===== config.mk =====
export PLATFORM = asap7
export DESIGN_NAME = fetch_queue
export DESIGN_NICKNAME = d
export VERILOG_FILES = /design/src/rtl/fetch_queue.sv
export SDC_FILE = /design/constraint.sdc
export NUM_CORES = 1
export LEC_CHECK = 0
export BUFFER_PORTS_ARGS = -buffer_cell BUFx2_ASAP7_75t_R
export CORE_MARGIN = 1
export CORE_UTILIZATION = 60
export CORNER = WC
export DETAILED_ROUTE_END_ITERATION = 10
export PLACE_DENSITY = 0.83
export RECOVER_POWER = 25
export SLEW_MARGIN = 30
export SYNTH_ARGS = -nofsm -noshare
export SYNTH_HDL_FRONTEND = slang
export SYNTH_SLANG_ARGS = --single-unit

===== constraint.sdc =====
# times in ps, capacitances in fF
create_clock -name clk -period 430 [get_ports clk]
set_input_delay 21.5 -clock clk [delete_from_list [all_inputs] [get_ports clk]]
set_output_delay 21.5 -clock clk [all_outputs]
set_load 1 [all_outputs]

===== src/rtl/fetch_queue.sv =====
// Instruction prefetch queue: circular buffer of {pc, instr} pairs between fetch and decode.
// Latency: 1 cycle push-to-output, with no combinational path from in_* to out_*.
// Backpressure: in_ready drops only when full, independent of out_ready; NOP/pc 0 are shown while empty.
module fetch_queue #(
    parameter int          DEPTH = 4,
    parameter int          AW    = 2,
    parameter logic [31:0] NOP   = 32'h00000013
) (
    input  logic          clk,
    input  logic          rst,
    input  logic          flush,
    input  logic          in_valid,
    output logic          in_ready,
    input  logic [31:0]   in_pc,
    input  logic [31:0]   in_instr,
    output logic          out_valid,
    input  logic          out_ready,
    output logic [31:0]   out_pc,
    output logic [31:0]   out_instr,
    output logic [AW:0]   count
);

    typedef struct packed {
        logic [31:0] pc;
        logic [31:0] instr;
    } entry_t;

    localparam logic [AW:0] FULL_CNT = DEPTH[AW:0];

    entry_t          mem_q [DEPTH];
    logic [AW-1:0]   rd_ptr_q, rd_ptr_d;
    logic [AW-1:0]   wr_ptr_q, wr_ptr_d;
    logic [AW:0]     count_q,  count_d;
    logic            push, pop;
    entry_t          head;

    assign in_ready  = (count_q != FULL_CNT);
    assign out_valid = (count_q != '0);
    assign count     = count_q;
    assign head      = mem_q[rd_ptr_q];
    assign out_pc    = out_valid ? head.pc    : 32'h0;
    assign out_instr = out_valid ? head.instr : NOP;

    always_comb begin
        push     = in_valid & in_ready & ~flush;
        pop      = out_valid & out_ready & ~flush;
        rd_ptr_d = rd_ptr_q;
        wr_ptr_d = wr_ptr_q;
        count_d  = count_q;
        if (flush) begin
            rd_ptr_d = '0;
            wr_ptr_d = '0;
            count_d  = '0;
        end else begin
            if (push) wr_ptr_d = wr_ptr_q + 1'b1;
            if (pop)  rd_ptr_d = rd_ptr_q + 1'b1;
            if (push && !pop)      count_d = count_q + 1'b1;
            else if (pop && !push) count_d = count_q - 1'b1;
        end
    end

    always_ff @(posedge clk) begin
        if (rst) begin
            rd_ptr_q <= '0;
            wr_ptr_q <= '0;
            count_q  <= '0;
        end else begin
            rd_ptr_q <= rd_ptr_d;
            wr_ptr_q <= wr_ptr_d;
            count_q  <= count_d;
        end
    end

    // Entry storage is deliberately left out of reset; the pointers alone define validity.
    always_ff @(posedge clk) begin
        if (push && !rst) begin
            mem_q[wr_ptr_q] <= '{pc: in_pc, instr: in_instr};
        end
    end

endmodule


===== asap7_excerpts/config.mk =====
# From asap7/config.mk (excerpt)
# A value set with ?= is a default, which the design's own settings replace.
export DONT_USE_CELLS          = *x1p*_ASAP7* *xp*_ASAP7*
export DONT_USE_CELLS          += SDF* ICG*
export IO_PLACER_H             ?= M4
export IO_PLACER_V             ?= M5
export MIN_ROUTING_LAYER       ?= M2
export MIN_CLK_ROUTING_LAYER   ?= M4
export MAX_ROUTING_LAYER       ?= M7

===== asap7_excerpts/tech.lef =====
# From asap7/lef/asap7_tech_1x_201209.lef (excerpt)
LAYER M1
  TYPE ROUTING ;
  DIRECTION VERTICAL ;
  PITCH 0.036 ;
  WIDTH 0.018 ;
END M1
LAYER M2
  TYPE ROUTING ;
  DIRECTION HORIZONTAL ;
  WIDTH 0.018 ;
  PITCH 0.045 0.036 ;
END M2
LAYER M3
  TYPE ROUTING ;
  DIRECTION VERTICAL ;
  PITCH 0.036 ;
  WIDTH 0.018 ;
END M3
LAYER M4
  TYPE ROUTING ;
  DIRECTION HORIZONTAL ;
  PITCH 0.048 ;
  WIDTH 0.024 ;
END M4
LAYER M5
  TYPE ROUTING ;
  DIRECTION VERTICAL ;
  PITCH 0.048 ;
  WIDTH 0.024 ;
END M5
LAYER M6
  TYPE ROUTING ;
  DIRECTION HORIZONTAL ;
  PITCH 0.064 ;
  WIDTH 0.032 ;
END M6
LAYER M7
  TYPE ROUTING ;
  DIRECTION VERTICAL ;
  PITCH 0.064 ;
  WIDTH 0.032 ;
  TYPE ROUTING ;
  DIRECTION VERTICAL ;
END M7
# From asap7/lef/asap7sc7p5t_28_R_1x_220121a.lef (excerpt)
SITE asap7sc7p5t
  CLASS CORE ;
  SIZE 0.054 BY 0.270 ;
END asap7sc7p5t

===== asap7_excerpts/setRC.tcl =====
# From asap7/setRC.tcl (excerpt)
# Resistance in kohm and capacitance in fF, per um of wire. Final timing uses extracted values instead.
set_layer_rc -layer M2 -resistance 4.62311E-02 -capacitance 1.84542E-01
set_layer_rc -layer M3 -resistance 3.63251E-02 -capacitance 1.53955E-01
set_layer_rc -layer M4 -resistance 2.03083E-02 -capacitance 1.89434E-01
set_layer_rc -layer M5 -resistance 1.93005E-02 -capacitance 1.71593E-01
set_layer_rc -layer M6 -resistance 1.18619E-02 -capacitance 1.76146E-01
set_layer_rc -layer M7 -resistance 1.25311E-02 -capacitance 1.47030E-01
set_wire_rc -signal -resistance 3.23151E-02 -capacitance 1.73323E-01
set_wire_rc -clock -resistance 5.13971E-02 -capacitance 1.44549E-01

===== asap7_excerpts/cells.lib =====
/* Parts of the Liberty data used for synthesis and timing (excerpt, values as in the source).
   Cells: for some kinds of gate, the type with the most instances after synthesis of run 1. It also
   covers part of the worst setup path after layout of run 1. Delay tables are given for some arcs
   of that path, cut to the rows and columns near its slews and loads. Further tables are examples,
   with their first few index points only. All files have the units and conditions of the first.
   Other cells, attributes and tables are omitted. */
/* asap7/lib/NLDM/asap7sc7p5t_AO_RVT_SS_nldm_211120.lib.gz */
library (asap7sc7p5t_AO_RVT_SS_nldm_211120) {
  delay_model : table_lookup;
  capacitive_load_unit (1,ff);
  leakage_power_unit : "1pW";
  time_unit : "1ps";
  voltage_unit : "1V";
  nom_temperature : 100;
  nom_voltage : 0.63;
  operating_conditions (PVT_0P63V_100C) {
    process : 1;
    temperature : 100;
    voltage : 0.63;
  }
  cell (AO21x1_ASAP7_75t_R) {
    area : 0.08748;
    leakage_power () {
      value : 1595.57;
    }
    pin (Y) {
      direction : output;
      function : "(A1 * A2) + (B)";
    }
    pin (A1) {
      direction : input;
      capacitance : 0.514506;
    }
    pin (A2) {
      direction : input;
      capacitance : 0.528252;
    }
    pin (B) {
      direction : input;
      capacitance : 0.529141;
    }
  }
}
/* asap7/lib/NLDM/asap7sc7p5t_INVBUF_RVT_SS_nldm_220122.lib.gz */
library (asap7sc7p5t_INVBUF_RVT_SS_nldm_211120) {
  lu_table_template (delay_template_7x7_x1) {
    variable_1 : input_net_transition;
    variable_2 : total_output_net_capacitance;
  }
  cell (BUFx12f_ASAP7_75t_R) {
    area : 0.26244;
    pin (Y) {
      direction : output;
      function : "A";
      timing () {
        related_pin : "A";
        timing_sense : positive_unate;
        timing_type : combinational;
        cell_fall (delay_template_7x7_x1) {
          index_1 ("10, 20, 40");
          index_2 ("11.52, 23.04, 46.08, 92.16");
          values ( \
            "28.969, 34.8363, 45.0602, 64.4995", \
            "32.5401, 38.3437, 48.5893, 68.0338", \
            "39.4659, 45.3064, 55.5714, 74.96" \
          );
        }
      }
    }
    pin (A) {
      direction : input;
      capacitance : 2.17579;
    }
  }
  cell (INVx1_ASAP7_75t_R) {
    area : 0.04374;
    leakage_power () {
      value : 707.158;
    }
    pin (Y) {
      direction : output;
      function : "!A";
    }
    pin (A) {
      direction : input;
      capacitance : 0.578766;
    }
  }
}
/* asap7/lib/NLDM/asap7sc7p5t_OA_RVT_SS_nldm_211120.lib.gz */
library (asap7sc7p5t_OA_RVT_SS_nldm_211120) {
  lu_table_template (delay_template_7x7_x1) {
    variable_1 : input_net_transition;
    variable_2 : total_output_net_capacitance;
  }
  cell (OA211x2_ASAP7_75t_R) {
    area : 0.11664;
    leakage_power () {
      value : 2244.72;
    }
    pin (Y) {
      direction : output;
      function : "(A1 * B * C) + (A2 * B * C)";
    }
    pin (A1) {
      direction : input;
      capacitance : 0.452518;
    }
    pin (A2) {
      direction : input;
      capacitance : 0.481403;
    }
    pin (B) {
      direction : input;
      capacitance : 0.364942;
    }
    pin (C) {
      direction : input;
      capacitance : 0.375156;
    }
  }
  cell (OA21x2_ASAP7_75t_R) {
    area : 0.10206;
    pin (Y) {
      direction : output;
      function : "(A1 * B) + (A2 * B)";
      timing () {
        related_pin : "A1";
        timing_sense : positive_unate;
        timing_type : combinational;
        cell_rise (delay_template_7x7_x1) {
          index_1 ("10, 20");
          index_2 ("1.44, 2.88");
          values ( \
            "31.7284, 37.5386", \
            "35.1807, 40.9632" \
          );
        }
      }
    }
    pin (A1) {
      direction : input;
      capacitance : 0.513005;
    }
    pin (A2) {
      direction : input;
      capacitance : 0.542924;
    }
    pin (B) {
      direction : input;
      capacitance : 0.531608;
    }
  }
}
/* asap7/lib/NLDM/asap7sc7p5t_SEQ_RVT_SS_nldm_220123.lib */
library (asap7sc7p5t_SEQ_RVT_SS_nldm_220123) {
  lu_table_template (delay_template_7x7) {
    variable_1 : input_net_transition;
    variable_2 : total_output_net_capacitance;
  }
  power_lut_template (passive_power_template_7x1) {
    variable_1 : input_transition_time;
  }
  cell (DFFHQNx1_ASAP7_75t_R) {
    area : 0.2916;
    leakage_power () {
      value : 3148.24;
    }
    pin (QN) {
      direction : output;
      function : "IQN";
    }
    pin (CLK) {
      direction : input;
      capacitance : 0.446638;
      internal_power () {
        when : "(!D * !QN)";
        fall_power (passive_power_template_7x1) {
          index_1 ("5, 10, 20");
          values ( \
            "0.451302, 0.449199, 0.445102" \
          );
        }
      }
    }
    pin (D) {
      direction : input;
      capacitance : 0.524726;
    }
    ff (IQN,IQNN) {
      clocked_on : "CLK";
      next_state : "!D";
    }
  }
  cell (DFFHQNx3_ASAP7_75t_R) {
    area : 0.32076;
    pin (QN) {
      direction : output;
      function : "IQN";
      timing () {
        related_pin : "CLK";
        timing_sense : non_unate;
        timing_type : rising_edge;
        cell_fall (delay_template_7x7) {
          index_1 ("20, 40, 80");
          index_2 ("2.88, 5.76, 11.52, 23.04");
          values ( \
            "114.678, 127.128, 145.661, 172.727", \
            "121.628, 134.066, 152.595, 179.669", \
            "132.312, 144.758, 163.283, 190.325" \
          );
        }
      }
    }
    pin (CLK) {
      direction : input;
      capacitance : 0.447474;
    }
    pin (D) {
      direction : input;
      capacitance : 0.52504;
    }
    ff (IQN,IQNN) {
      clocked_on : "CLK";
      next_state : "!D";
    }
  }
}
/* asap7/lib/NLDM/asap7sc7p5t_SIMPLE_RVT_SS_nldm_211120.lib.gz */
library (asap7sc7p5t_SIMPLE_RVT_SS_nldm_211120) {
  lu_table_template (delay_template_7x7_x1) {
    variable_1 : input_net_transition;
    variable_2 : total_output_net_capacitance;
  }
  cell (NAND2x1_ASAP7_75t_R) {
    area : 0.08748;
    leakage_power () {
      value : 1019.9;
    }
    pin (Y) {
      direction : output;
      function : "(!A) + (!B)";
      timing () {
        related_pin : "B";
        timing_sense : negative_unate;
        timing_type : combinational;
        cell_rise (delay_template_7x7_x1) {
          index_1 ("20, 40, 80");
          index_2 ("0.72, 1.44, 2.88");
          values ( \
            "17.548, 22.3197, 31.8669", \
            "23.1055, 29.3877, 39.2225", \
            "30.7731, 39.3122, 52.6255" \
          );
        }
      }
    }
    pin (A) {
      direction : input;
      capacitance : 0.924899;
    }
    pin (B) {
      direction : input;
      capacitance : 0.924444;
    }
  }
}

After elaboration in Yosys (flattened, before gate mapping)
Memories as Yosys holds them, arrays and structs flattened. A register that Yosys moved wholly into a read port is not among the register bits.
Index checks and enable logic that the tools add are counted.
{ "op_classes": {"n_eq_ne": 1, "n_addsub": 4, "reduce_logical": 9, "mux": 8, "n_bitwise": 5} }
{ "op_table": {"columns": ["operator", "count"], "rows": [
  ["2-to-1 mux 32 bit", 2],
  ["2-to-1 mux 3 bit", 2],
  ["adder 2 x 1 -> 2 bit (second input constant)", 2],
  ["AND 1 bit", 4],
  ["2-to-1 mux 2 bit", 2],
  ["adder 3 x 1 -> 3 bit (second input constant)", 1],
  ["logical AND 1 bit", 3],
  ["zero test 1 bit", 3],
  ["!= test 3 bit (second input constant)", 1],
  ["nonzero test 3 bit", 1],
  ["subtractor 3 x 1 -> 3 bit (second input constant)", 1],
  ["2-to-1 mux 1 bit", 2],
  ["nonzero test 2 bit", 1],
  ["OR reduction 2 bit", 1],
  ["NOT 1 bit", 1]
]} }
{ "totals": {"ram_bits": 256, "mem_count": 1, "output_inout_bits": 69, "reg_bits": 7} }
{ "memory_table": {"columns": ["memory", "depth", "width", "rd", "rd_clocked_by_memory_dff", "wr", "line", "text"], "rows": [
  ["mem_q", 4, 64, 1, 1, 1, "30", "entry_t mem_q [DEPTH];"]
]} }

Logic depth before layout (Yosys ltp)
Gate-level depths: netlist of run 1.
{ "logic_depth": {"depth_word": 7, "mapped_depth": 7} }

Worst setup path before layout of run 1
Ideal clock, no wire load.
{ "synth_path": {"path_kind": "reg-to-reg", "startpoint": "register count_q[1], in the netlist count[1]", "endpoint": "memory mem_q[3][43] (netlist name)", "synth_period_minus_slack_ps": 378.6, "arrival_time_ps": 350.5, "path_buffers": 3, "required_ps": 401.9, "path_stages_with_launch": 8, "setup_time_ps": 28.1, "setup_slack_ps": 51.4, "cell_sequence": "DFFHQNx1 > NAND2x1 > OA211x2 > BUFx6f > BUFx12f > BUFx6f > AND4x1 > AO21x2"} }
{ "synth_between": {"elab_chain_cells": 6} }
{ "synth_lines": {"columns": ["element", "line", "text"], "rows": [
  ["from (decl)", "33", "logic [AW:0] count_q, count_d;"],
  ["from (signal assigned)", "70", "count_q <= count_d;"],
  ["!= test 3 bit", "37", "assign in_ready = (count_q != FULL_CNT);"],
  ["AND 1 bit (2 in series)", "45", "push = in_valid & in_ready & ~flush;"],
  ["logical AND 1 bit", "76", "if (push && !rst) begin"],
  ["2-to-1 mux 1 bit", "76", null],
  ["2-to-1 mux 1 bit (not written as such)", "77", "mem_q[wr_ptr_q] <= '{pc: in_pc, instr: in_instr};"],
  ["to (decl)", "30", null]
]} }
Every way passes these cells.

Cells and area after synthesis of run 1, for the excerpt's cell types
{ "synth_cell_usage": {"columns": ["lib_cell", "count", "area_um2"], "rows": [
  ["DFFHQNx1", 265, 77.274],
  ["AO21x1", 228, 19.945],
  ["INVx1", 200, 8.748],
  ["NAND2x1", 132, 11.547],
  ["OA211x2", 131, 15.280],
  ["OA21x2", 65, 6.634],
  ["BUFx12f", 9, 2.362],
  ["types not in the excerpt (23)", 448, 45.111],
  ["all cells", 1478, 186.901]
]} }

Slew, load and delay along the final worst setup path of run 1
Extracted parasitics: loads include the wires, and delays are computed at the effective capacitance, not at the whole load.
{ "layout_path_start": {"path_kind": "reg-to-output", "launch_clk_at_ps": 133.4} }
{ "layout_arcs": {"columns": ["lib_cell", "pins", "edges", "input_wire_delay_ps", "input_slew_ps", "fanout", "load_cap_fF", "arc_delay_ps"], "rows": [
  ["DFFHQNx3", "CLK to QN", "rise to fall", 0.0, 21.2, 3, 5.78, 127.3],
  ["BUFx6f", "A to Y", "fall to fall", 0.7, 64.7, 3, 7.92, 47.1],
  ["BUFx12f", "A to Y", "fall to fall", 1.4, 23.9, 22, 23.10, 38.1],
  ["NAND2x1", "B to Y", "fall to rise", 4.9, 33.3, 1, 0.70, 21.0],
  ["OA211x2", "B to Y", "rise to rise", 0.1, 27.4, 1, 0.60, 41.0],
  ["OA21x2", "A1 to Y", "rise to rise", 0.0, 17.2, 1, 1.51, 34.4],
  ["BUFx2", "A to Y", "rise to rise", 0.3, 19.7, 1, 1.40, 29.6]
]} }
{ "layout_path_end": {"arrival_time_ps": 479.7, "required_ps": 408.5, "setup_slack_ps": -71.2} }

==> results of run 1 <==
layer usage:
| metal | vias up | part of all wire [%] | GRT usage, % |
|---|---|---|---|
| M1 | 5806 | - | - |
| M7 | - | 0 | 0 |
| M6 | 0 | 0 | 0 |
| M5 | 2 | 2.7 | 2.618 |
| M2 | 7920 | 32 | 30.67 |
| M3 | 1294 | 50 | 27.10 |
| M4 | 151 | 15 | 2.577 |
where the power goes:
group | switching [W] | leakage [nW] | internal, W
clock | 0.000199 | 129 | 0.000238
sequential | 0.0000488 | 770 | 0.000677
combinational | 0.000102 | 2330 | 0.000163
total | 0.000350 | 3230 | 0.00108
final timing paths:
path,end,slack (ps),depth (start not counted)
max,out_pc[31],-71,6
min,mem_q[2][62],5,5
max reg2reg,mem_q[2][42],-38,7
min reg2reg,mem_q[3][28],98,2
per-stage QoR:
step,cell area [sq um],setup TNS (ps),worst slack (ps)
2_1_floorplan,186.9,0,51.39
3_5_place_dp,194.8,0,33.56
4_1_cts,223.6,-3493,-63.58
3_3_place_gp,194.3,0,45.24
6_report,228.4,-5778,-71.20
5_1_grt,228.4,-7648,-80.72
cells in the mapped netlist (all sizes together) (2+ instances only):
cell type,n,area (sq um)
BUF,138,13.53
NAND2,133,11.69
AO21,257,22.91
OA21,65,6.634
OA211,131,15.28
AOI21,129,15.05
INV,201,8.806
OR3,4,0.3499
AND3,73,6.386
AND4,64,6.532
DFFHQN,265,77.27
NOR2,2,0.2333
AND2,8,0.8165
critical path, stage by stage (launching register included):
cell      delay (ps)
DFFHQNx3         127
BUFx6f            47
BUFx12f           38
NAND2x1           21
OA211x2           41
OA21x2            34
BUFx2             30
registers in the layout (all words and copies together) (netlist names), named ones only:
name      flops
mem_q       256
count         3
rd_ptr_q      2
wr_ptr_q      2
cell type report:
type	count	area, sq um
clock buffers	55	7.261
inverters	201	8.894
clock inverters	2	0.1458
well taps	130	3.791
fillers	1311	80.55
flip-flops and latches	265	77.35
multi-input cells	875	87.61
repair buffers	484	43.35
kinds of logic after synthesis:
logic type	Yosys count
DFF	265
xor gates and xnor gates	2
and+or+nand+nor	287
AOI/OAI and AO/OA	585
buffers and inverters	339
what timing repair did:
| item | in CTS | in global routing |
|---|---|---|
| hold buffers | 253 | 13 |
| setup endpoints to repair | 65 | 124 |
| gates cloned | 0 | 7 |
| endpoints found under the hold margin | 265 | 14 |
| pin swaps | 27 | 17 |
| setup buffers | 4 | 8 |
| resized for setup | 88 | 53 |
==> impl_summary.md, run 1 <==
Run status
The run finished, with violations left. The final reports fail on negative setup slack.

STA
The final-report setup violation count is 186. Setup repair after global routing could not meet its margin everywhere. After layout, the worst path uses 116.6% of the clock period. The shortest clock period the worst path allows after layout is 501.2 ps.

The final clock skew is 8.350 ps. Static timing analysis puts the maximum clock frequency at 1995 MHz. The transition time at the pin with the least slew margin is 189.0 ps.

Once routing completed, OpenROAD measured the worst setup slack at -71.20 ps. The final hold violation count is 0. The worst pin sits at a relative slew slack of 40.94%. The final max-slew violation count came to 0. The worst hold slack is 5.130 ps.

Logic synthesis
The largest family of logic cells by synthesized area is compound AO/OA/AOI/OAI gates. Synthesis inferred 265 register bits. The share of the synthesized netlist area taken by xor and xnor gates is 0.1716%. Summing the areas of all and, or, nand and nor instances in the mapped netlist gives 14.21% of the synthesized area. Sequential cells were found to cover 41.34% of the synthesized design area. For this run, the number of Yosys warnings is 1.

The average instance in the mapped netlist occupies 0.1265 sq um. The number of nets in the synthesized netlist is 1547. The dominant register cell in the synthesized netlist is DFFHQNx1. The gate count after technology mapping is 1478.

The share of the synthesized area in compound gates (AO/OA/AOI/OAI) is 32.33%. The share of synthesized flip-flops with an asynchronous set or reset is 0%. The adder-cell share of the synthesized area is 0%.

The mapped netlist covers 186.9 sq um. The count of cell types in the netlist is 30.

Clock tree
The deepest clock path buffer count is 3. The CTS tree is built. The clock latency of the later-clocked register in the worst-skew pair is 135 ps. For this design, the sink count on the clock tree is 265. The number of buffers added by the clock tree synthesis step is 34. CTS placed an instance of BUFx4 at the clock tree root. The clock transition at the registers of the reported paths is 22 ps. The total number of H-tree levels is 2.

Placed design
The port buffer count is 137. The placed cell count is 1671. The congestion estimate from routability-driven global placement came to 0.5458. The detailed placer's ending HPWL is 2.459 mm.

Routing
The total vias in the final route is 15173. The overall routed net length is 4.377 mm. The number of nets still failing antenna checks after routing is 0. The detailed-routed wire length on M3 is 2.183 mm. In the routed layout, each cell is associated on average with a via count of 7.541. The first-pass iteration count of the detailed router is 4. After detailed routing, the average wire length per cell comes to 2.175 um.

For this run, design rule violations remaining after detail routing come to 0. The first routing iteration left 404 violations. The routed length on M2 is 1.417 mm. The wire length on M4 is 658 um.

GRT
The global router's overall resource usage is 13.01%. The pin count of the biggest net entering global routing is 48. The total overflow reported by the global router is 0.

The via count of the first global-routing pass is 13545. The first global-routing pass estimated 6.653 mm of wire.

Critical path
Data arrives at the worst endpoint at 480 ps. The launch point of the worst reg-to-reg path is count[0]. Of all nets on the critical path, the largest fanout is 22. The type of origin of the critical path is a register. The critical path is of the reg -> out type. STA classifies the critical path endpoint as an output port. STA puts the critical path data required time at 409 ps.

Flow run
The count of maximum capacitance violations is 0.

Hold path
The path type of the worst min-delay path is in -> reg. In this run the most critical hold path is launched from in_pc[30].

Finish
Once layout is complete, the cells apart from fillers number 2012. The most common cell after layout, fill and taps aside is BUFx2. The area overhead of the layout relative to synthesis is 22.20%. After the last flow step, the layout net total stands at 1930. Cells with a size suffix above 1 make up 42.14% of the layout. For this run, the share of the core covered by cells in the final layout is 73.93%. 0 antenna diodes ended up in the layout.

In the layout the commonest cells are 392 x BUFx2, 262 x DFFHQNx1, 228 x AO21x1.

Power and ir drop
For this design the ratio of total power to cell area is 6264 nW/um^2. Across the VDD grid, the largest voltage drop is 2.044 mV. Power comes to 0.001431 W. The static leakage is 3229 nW.

Floorplan
The floorplan step defined a die boundary enclosing 386.1 sq um. After floorplanning, the core was sized to cover 309.0 sq um. Measured along the y axis, the die boundary spans 19.65 um.

The I/O pin total is 138. The horizontal extent of the die is 19.65 um. The number of core rows is 65.

The initial standard-cell utilization of the core is 60.50%.
Power figures use the tool's default switching activity.
==> run 2, diff against run 1 <==
==> constraint.sdc (replaced) <==
# times in ps, capacitances in fF
create_clock -name clk -period 430 [get_ports clk]
set_input_delay 43 -clock clk [delete_from_list [all_inputs] [get_ports clk]]
set_output_delay 43 -clock clk [all_outputs]
set_load 1 [all_outputs]
==> impl_summary.md, run 2 (same netlist as run 1, synthesis figures left out) <==
Placed design
The detailed placer's ending HPWL is 2.458 mm. At the end of routability-driven placement, the weighted congestion stood at 0.5435. In this run the cell area measured after placement is 194.6 sq um. In this run the tool buffered the top-level ports with 137 buffer cells.

Finish
The finished cells cover 220.8 sq um. The register with the most flip-flops in the layout has 256 of them. The utilization of the core after routing is 71.48%. The area overhead of the layout relative to synthesis is 18.16%. The library cell used most frequently in the layout, excluding fill and tap cells, is BUFx2. The most flop-heavy register is mem_q. The library cells used most frequently in the layout, excluding fill and tap cells, are 377 x BUFx2, 262 x DFFHQNx1, 228 x AO21x1. The sequential cell area is 77.35 sq um. For this run, the post-layout net count is 1871. The multi-input gate area in the final layout is 87.38 sq um. The fraction of layout instances using a drive strength above 1 is 40.10%.

The count of antenna diodes in the layout is 0. The final-layout fill cell count is 1402.

Run status
The checks that failed: negative setup slack. The run finished, with violations left.

STA
The tightest hold path in the finished design has a slack of 3.269 ps. Setup repair after global routing could not meet its margin everywhere. The transition time at the pin with the least slew margin is 216.7 ps.

The shortest clock period the worst path allows after layout is 529.3 ps. The part of the cycle the worst path needs is 123.1%. The max-slew headroom at the worst pin is 32.27%. The fmax is 1889 MHz.

The final hold violation count came to 0. The final clock skew is 7.586 ps. The final max-slew violation count is 0. Setup violations remaining at the end of the flow were counted as 123. In the post-route analysis, the smallest setup slack over all paths is -99.30 ps.

Critical path
The depth of the most critical reg-to-reg path is 7. STA classifies the critical path startpoint as a register. The worst flop-to-flop path endpoint is mem_q[2][44].

In this run the critical register-to-register path is launched from count[1]. The register-to-register setup slack is -54 ps. The worst setup path is captured at an output port. The maximum fanout count along the critical path is 36. The required time of the worst setup path is 387 ps. The biggest cell delay along the critical path is 120 ps. The type of the setup path with the least slack is reg -> out.

On the critical path, the stage with the largest delay is an instance of DFFHQNx3. At the worst endpoint, the arrival time is 486 ps. Traced cell by cell, the critical path runs through BUFx6f > BUFx12f > OA211x2 > OA21x2 > BUFx2.

Clock tree
The clock tree synthesis step divided the H-tree into 2 levels. After clock tree synthesis, the clock-pin slew on the worst setup and hold paths is 22 ps. CTS saw 265 sinks.

The root buffer cell chosen for the clock tree is BUFx4. Clock tree synthesis inserted a total of 34 buffers. The later pin in the worst-skew pair is clocked with a latency of 134 ps.

The deepest clock path buffer count is 3. TritonCTS built the clock tree.

Power and ir drop
Of the total power, the share spent switching nets is 24.38%. The clock power share is 31.6%. The share of power burned in combinational logic is 17.2%. The internal portion of the total power is 0.001068 W.

The static leakage is 3020 nW. Registers are responsible for 51.3% of the overall power. The total power after layout is 0.001417 W. The power per unit of standard cell area is 6414 nW/um^2. The worst-case IR drop observed on VDD is 2.195 mV.

Summed over all nets, the switching power comes to 0.0003454 W.

Floorplan
The initial standard-cell utilization of the core is 60.50%. The floorplan step set the die height to 19.65 um. The die area is 386.1 sq um.

Row generation in the floorplan step produced 65 rows. The floorplan step set the die width to 19.65 um. After floorplanning, the core was sized to cover 309.0 sq um. The I/O pin total is 138.

Routing
The number of nets still failing antenna checks after routing is 0. The routed length per placed instance is 2.168 um. For this run, the detailed router's first-pass iteration total came to 4. Summing over every cut layer, the via total after detailed routing is 14882.

Wires add up to 4.235 mm. Dividing the detail-routed via count by the number of cells gives 7.620. After detailed routing, the number of remaining DRC violations is 0. The number of DRC markers in iteration 0 is 406.

Flow run
The count of maximum capacitance violations is 0.

Hold path
The min-delay analysis places its worst path in the category in -> reg. In this run the most critical hold path is launched from in_pc[3]. Along the worst hold path, the cell count comes to 4. The path with the worst hold slack has its endpoint at mem_q[0][35].

GRT
The first global-routing pass estimated 6.644 mm of wire. After global routing the overflow that remains totals 0. The pin count of the biggest net entering global routing is 57. For this run, the total global-route usage over all layers was measured as 12.95%. The via count of the first global-routing pass is 13610.
[run 2: changes by cell type in the layout (fill, tap and decap cells not counted), moves of 3 or more]
| cell | change |
|---|---|
| NAND2x1 | +4 |
| BUFx6f | +3 |
| BUFx2 | -15 |
| BUFx12f | -13 |
| NAND2x2 | -4 |
| BUFx3 | -31 |
[run 2: critical path, delay by kind of cell, from the launching register on]
kind            cells  cell delay (ps)
compound gates      2               98
flops               1              120
buf+inv             3              117
[run 2: layout make-up]
cell class | instances | area share (%)
inverters | 201 | 4.047
clock inverters | 2 | 0.08583
flip-flops and latches | 265 | 35.02
multi-input cells | 874 | 39.57
repair buffers | 426 | 16.19
well taps | 130 | 1.717
clock buffers | 55 | 3.367
[run 2: timing repair]
| item | CTS | global route |
|---|---|---|
| endpoints found under the hold margin | 262 | 42 |
| pin swaps | 4 | 4 |
| setup buffers | 10 | 5 |
| setup endpoints to repair | 65 | 173 |
| cloned | 3 | 0 |
| hold buffers | 178 | 24 |
| resized for setup | 63 | 23 |
[run 2: per-layer routing]
metal / vias to the layer above / wire [um] / global-route usage [%]
M1: 5687 / - / -
M2: 7904 / 1421 / 29.63
M3: 1146 / 2109 / 27.30
M4: 145 / 580 / 3.033
M5: 0 / 123 / 2.724
M6: 0 / 0 / 0
M7: - / 0 / 0
[run 2: worst max path at each step]
stage	startpoint	endpoint	slack, ps
after floorplan	count[1]	mem_q[3][43]	51
after CTS	register	out_instr[1]	-92
final	register	out_pc[4]	-99
after detailed placement	count[1]	mem_q[1][25]	23
after global routing	register	out_pc[4]	-109
after global placement	count[1]	mem_q[1][25]	26
[run 2: power by group through the flow]
stage / Sequential (W) / Combinational, W / Clock [W]
final: 0.000726 / 0.000244 / 0.000447
after global routing: 0.000730 / 0.000256 / 0.000466
after CTS: 0.000726 / 0.000238 / 0.000445
after detailed placement: 0.000744 / 0.000213 / 0
after global placement: 0.000743 / 0.000210 / 0
after floorplan: 0.000739 / 0.000185 / 0
[run 2: per-stage QoR]
step | TNS, ps | std cells | setup WS, ps
2_1_floorplan | 0 | 1478 | 51.39
3_3_place_gp | 0 | 1677 | 25.97
3_5_place_dp | 0 | 1677 | 22.96
4_1_cts | -5263 | 1925 | -91.91
5_1_grt | -8080 | 1953 | -108.9
6_report | -6566 | 1953 | -99.30
==> run 3, diff against run 2 <==
--- a/config.mk
+++ b/config.mk
@@ -6,11 +6,12 @@
 export NUM_CORES = 1
 export LEC_CHECK = 0
 export BUFFER_PORTS_ARGS = -buffer_cell BUFx2_ASAP7_75t_R
+export CAP_MARGIN = 0
 export CORE_MARGIN = 1
-export CORE_UTILIZATION = 60
+export CORE_UTILIZATION = 46
 export CORNER = WC
 export DETAILED_ROUTE_END_ITERATION = 10
-export PLACE_DENSITY = 0.83
+export PLACE_DENSITY = 0.67
 export RECOVER_POWER = 25
 export SLEW_MARGIN = 30
 export SYNTH_ARGS = -nofsm -noshare
==> constraint.sdc (replaced) <==
# times in ps, capacitances in fF
create_clock -name clk -period 630 [get_ports clk]
set_input_delay 63 -clock clk [delete_from_list [all_inputs] [get_ports clk]]
set_output_delay 63 -clock clk [all_outputs]
set_load 1 [all_outputs]
==> impl_summary.md, run 3 (same netlist as run 1, synthesis figures left out) <==
GRT
Entering global routing, the biggest net connects 71 pins. The via count of the first global-routing pass is 12902. For this run the aggregate overflow at the end of global routing stands at 0. The wire length of the first global-routing pass is 6.599 mm. The global router's overall resource usage is 10.39%.

STA
Of the available clock period, the critical path in the final layout requires 96.02%. At the pin with the least slew margin, the transition time is 412.2 ps. Setup repair after global routing left no endpoint under its margin. The fmax is 1653 MHz. The shortest clock period the worst path allows after layout is 604.9 ps. The final hold violation count came to 0.

Headroom to the max-slew limit came out at -28.83%. The final-report setup violation count is 0. The sum of negative setup slack is 0 ps.

For the final database, setup skew stands at 8.537 ps. The final max-slew violation count is 177.

Critical path
In this run the worst path has a maximum fanout of 55. The launch point of the worst reg-to-reg path is wr_ptr_q[0]. STA classifies the critical path startpoint as a register. For the worst setup path, the data required time is 743 ps. STA puts the critical path data arrival time at 717 ps. The worst setup path is captured at a register. The type of the setup path with the least slack is reg -> reg.

The timing startpoint of the critical path is wr_ptr_q[0].

Clock tree
The clock transition at the registers of the reported paths is 23 ps. CTS saw 265 sinks. The cell sitting at the root of the clock tree is a BUFx4. The deepest clock path buffer count is 3. The total number of H-tree levels is 2.

For the worst-skew pair, the clock arrives at the later sink with an insertion delay of 137 ps. The number of buffers added by the clock tree synthesis step is 34. The CTS tree is built.

Routing
The total vias in the final route is 13952. The routed length on M2 is 1.675 mm. The detailed-routed wire length on M3 is 2.093 mm. The routed length per placed instance is 2.247 um. The overall routed net length is 4.270 mm. The first TritonRoute pass finished after 3 iterations. After detailed routing, the number of remaining DRC violations is 0.

The number of DRC markers in iteration 0 is 283. Dividing the detail-routed via count by the number of cells gives 7.343. The detail route stage leaves a number of antenna-violating nets equal to 0. The top routing layer in use is M5. The wire length on M4 is 379 um.

Finish
The most flop-heavy register is mem_q. The count of antenna diodes in the layout is 0. After the last flow step, the layout net total stands at 1797. The multi-input gate area in the final layout is 87.17 sq um.

The utilization of the core after routing is 53.34%. The top cell types in the final layout, fill and taps aside, are 339 x BUFx2, 262 x DFFHQNx1, 228 x AO21x1. The sequential cell area is 77.35 sq um. The register with the most flip-flops in the layout has 256 of them. The final-layout fill cell count is 2144. The most common cell after layout, fill and taps aside is BUFx2.

From synthesis to final layout, the design area changed by 14.54%. The fraction of layout instances using a drive strength above 1 is 37.56%.

Flow run
The count of maximum capacitance violations is 0.

Floorplan
The height of the die is 22.16 um. The number of core rows is 74. The horizontal extent of the die is 22.16 um. The area of the core region is 401.4 sq um.

The initial utilization of the core area, before any placement, comes to 46.57%. The I/O pin total is 138. The die area is 490.9 sq um.

Power and ir drop
The share of power burned in combinational logic is 16.4%. The completed layout was analyzed and its total power is 0.0009800 W. In this run switching power makes up 23.91% of total power. The clock power share is 33.0%.

In this run the static leakage power is 2797 nW. Dividing total power by cell area gives a power density of 4578 nW/um^2. Across the VDD grid, the largest voltage drop is 1.623 mV. The internal power contribution is 0.0007429 W. Summed over all nets, the switching power comes to 0.0002343 W.

Per report_power, the sequential group accounts for 50.5% of the total.

Run status
The run finished, with violations left. The checks that failed: max-slew violations.

Placed design
The weighted congestion reported at the end of routability-driven placement is 0.5398. The port buffer count is 137. Detailed placement ended at an HPWL of 2.400 mm.

Hold path
The launch point of the worst hold path is in_pc[23]. The path type of the worst min-delay path is in -> reg.
[run 3: changes by cell type in the layout (fill, tap and decap cells not counted), sizes merged]
cell / before / now
BUF: 481 / 410
[run 3: power groups by stage]
stage	clock network, W	logic (W)	registers, W
after floorplan	0	0.000127	0.000505
after global placement	0	0.000142	0.000508
after detailed placement	0	0.000143	0.000508
after CTS	0.000327	0.000156	0.000495
after global routing	0.000341	0.000170	0.000498
final	0.000324	0.000161	0.000495
[run 3: final cells by class]
class | instances | share of cell area, %
Multi-Input combinational cell | 874 | 40.72
Sequential cell | 265 | 36.13
Timing Repair Buffer | 352 | 13.14
Inverter | 201 | 4.127
Clock buffer | 58 | 3.800
Tap cell | 148 | 2.016
Clock inverter | 2 | 0.06811
[run 3: final timing paths]
check                                     to  slack, ps  depth (start not counted)
worst max-delay path            mem_q[3][40]         25                          4
worst min-delay path            mem_q[1][55]          8                          4
worst max register to register  mem_q[3][40]         25                          4
worst min register to register  mem_q[3][30]         97                          2
[run 3: what timing repair did]
action	in CTS	in global routing
hold endpoints to repair	265	50
setup endpoints to repair	0	9
gates resized for setup	0	3
setup buffers	0	0
hold buffers	138	38
[run 3: critical path: stages (launching register included)]
cell and delay [ps]:
DFFHQNx3 161, INVx2 185, BUFx2 126, AND4x1 63, AO21x2 27
[run 3: per-stage QoR]
step	area, sq um	worst slack (ps)	hold slack [ps]	cells
finish	214.1	25.10	8.321	1900
global route	214.1	5.132	0.2240	1900
CTS	209.7	10.77	0.01418	1854
detailed placement	191.3	140.2	96.33	1656
global placement	190.8	143.3	96.38	1654
floorplan	186.9	251.4	75.72	1478
[run 3: per-layer routing]
metal | vias up | track usage [%]
M6 | 0 | 0
M1 | 5542 | -
M7 | - | 0
M2 | 7549 | 24.30
M4 | 133 | 2.347
M3 | 728 | 21.66
M5 | 0 | 2.174
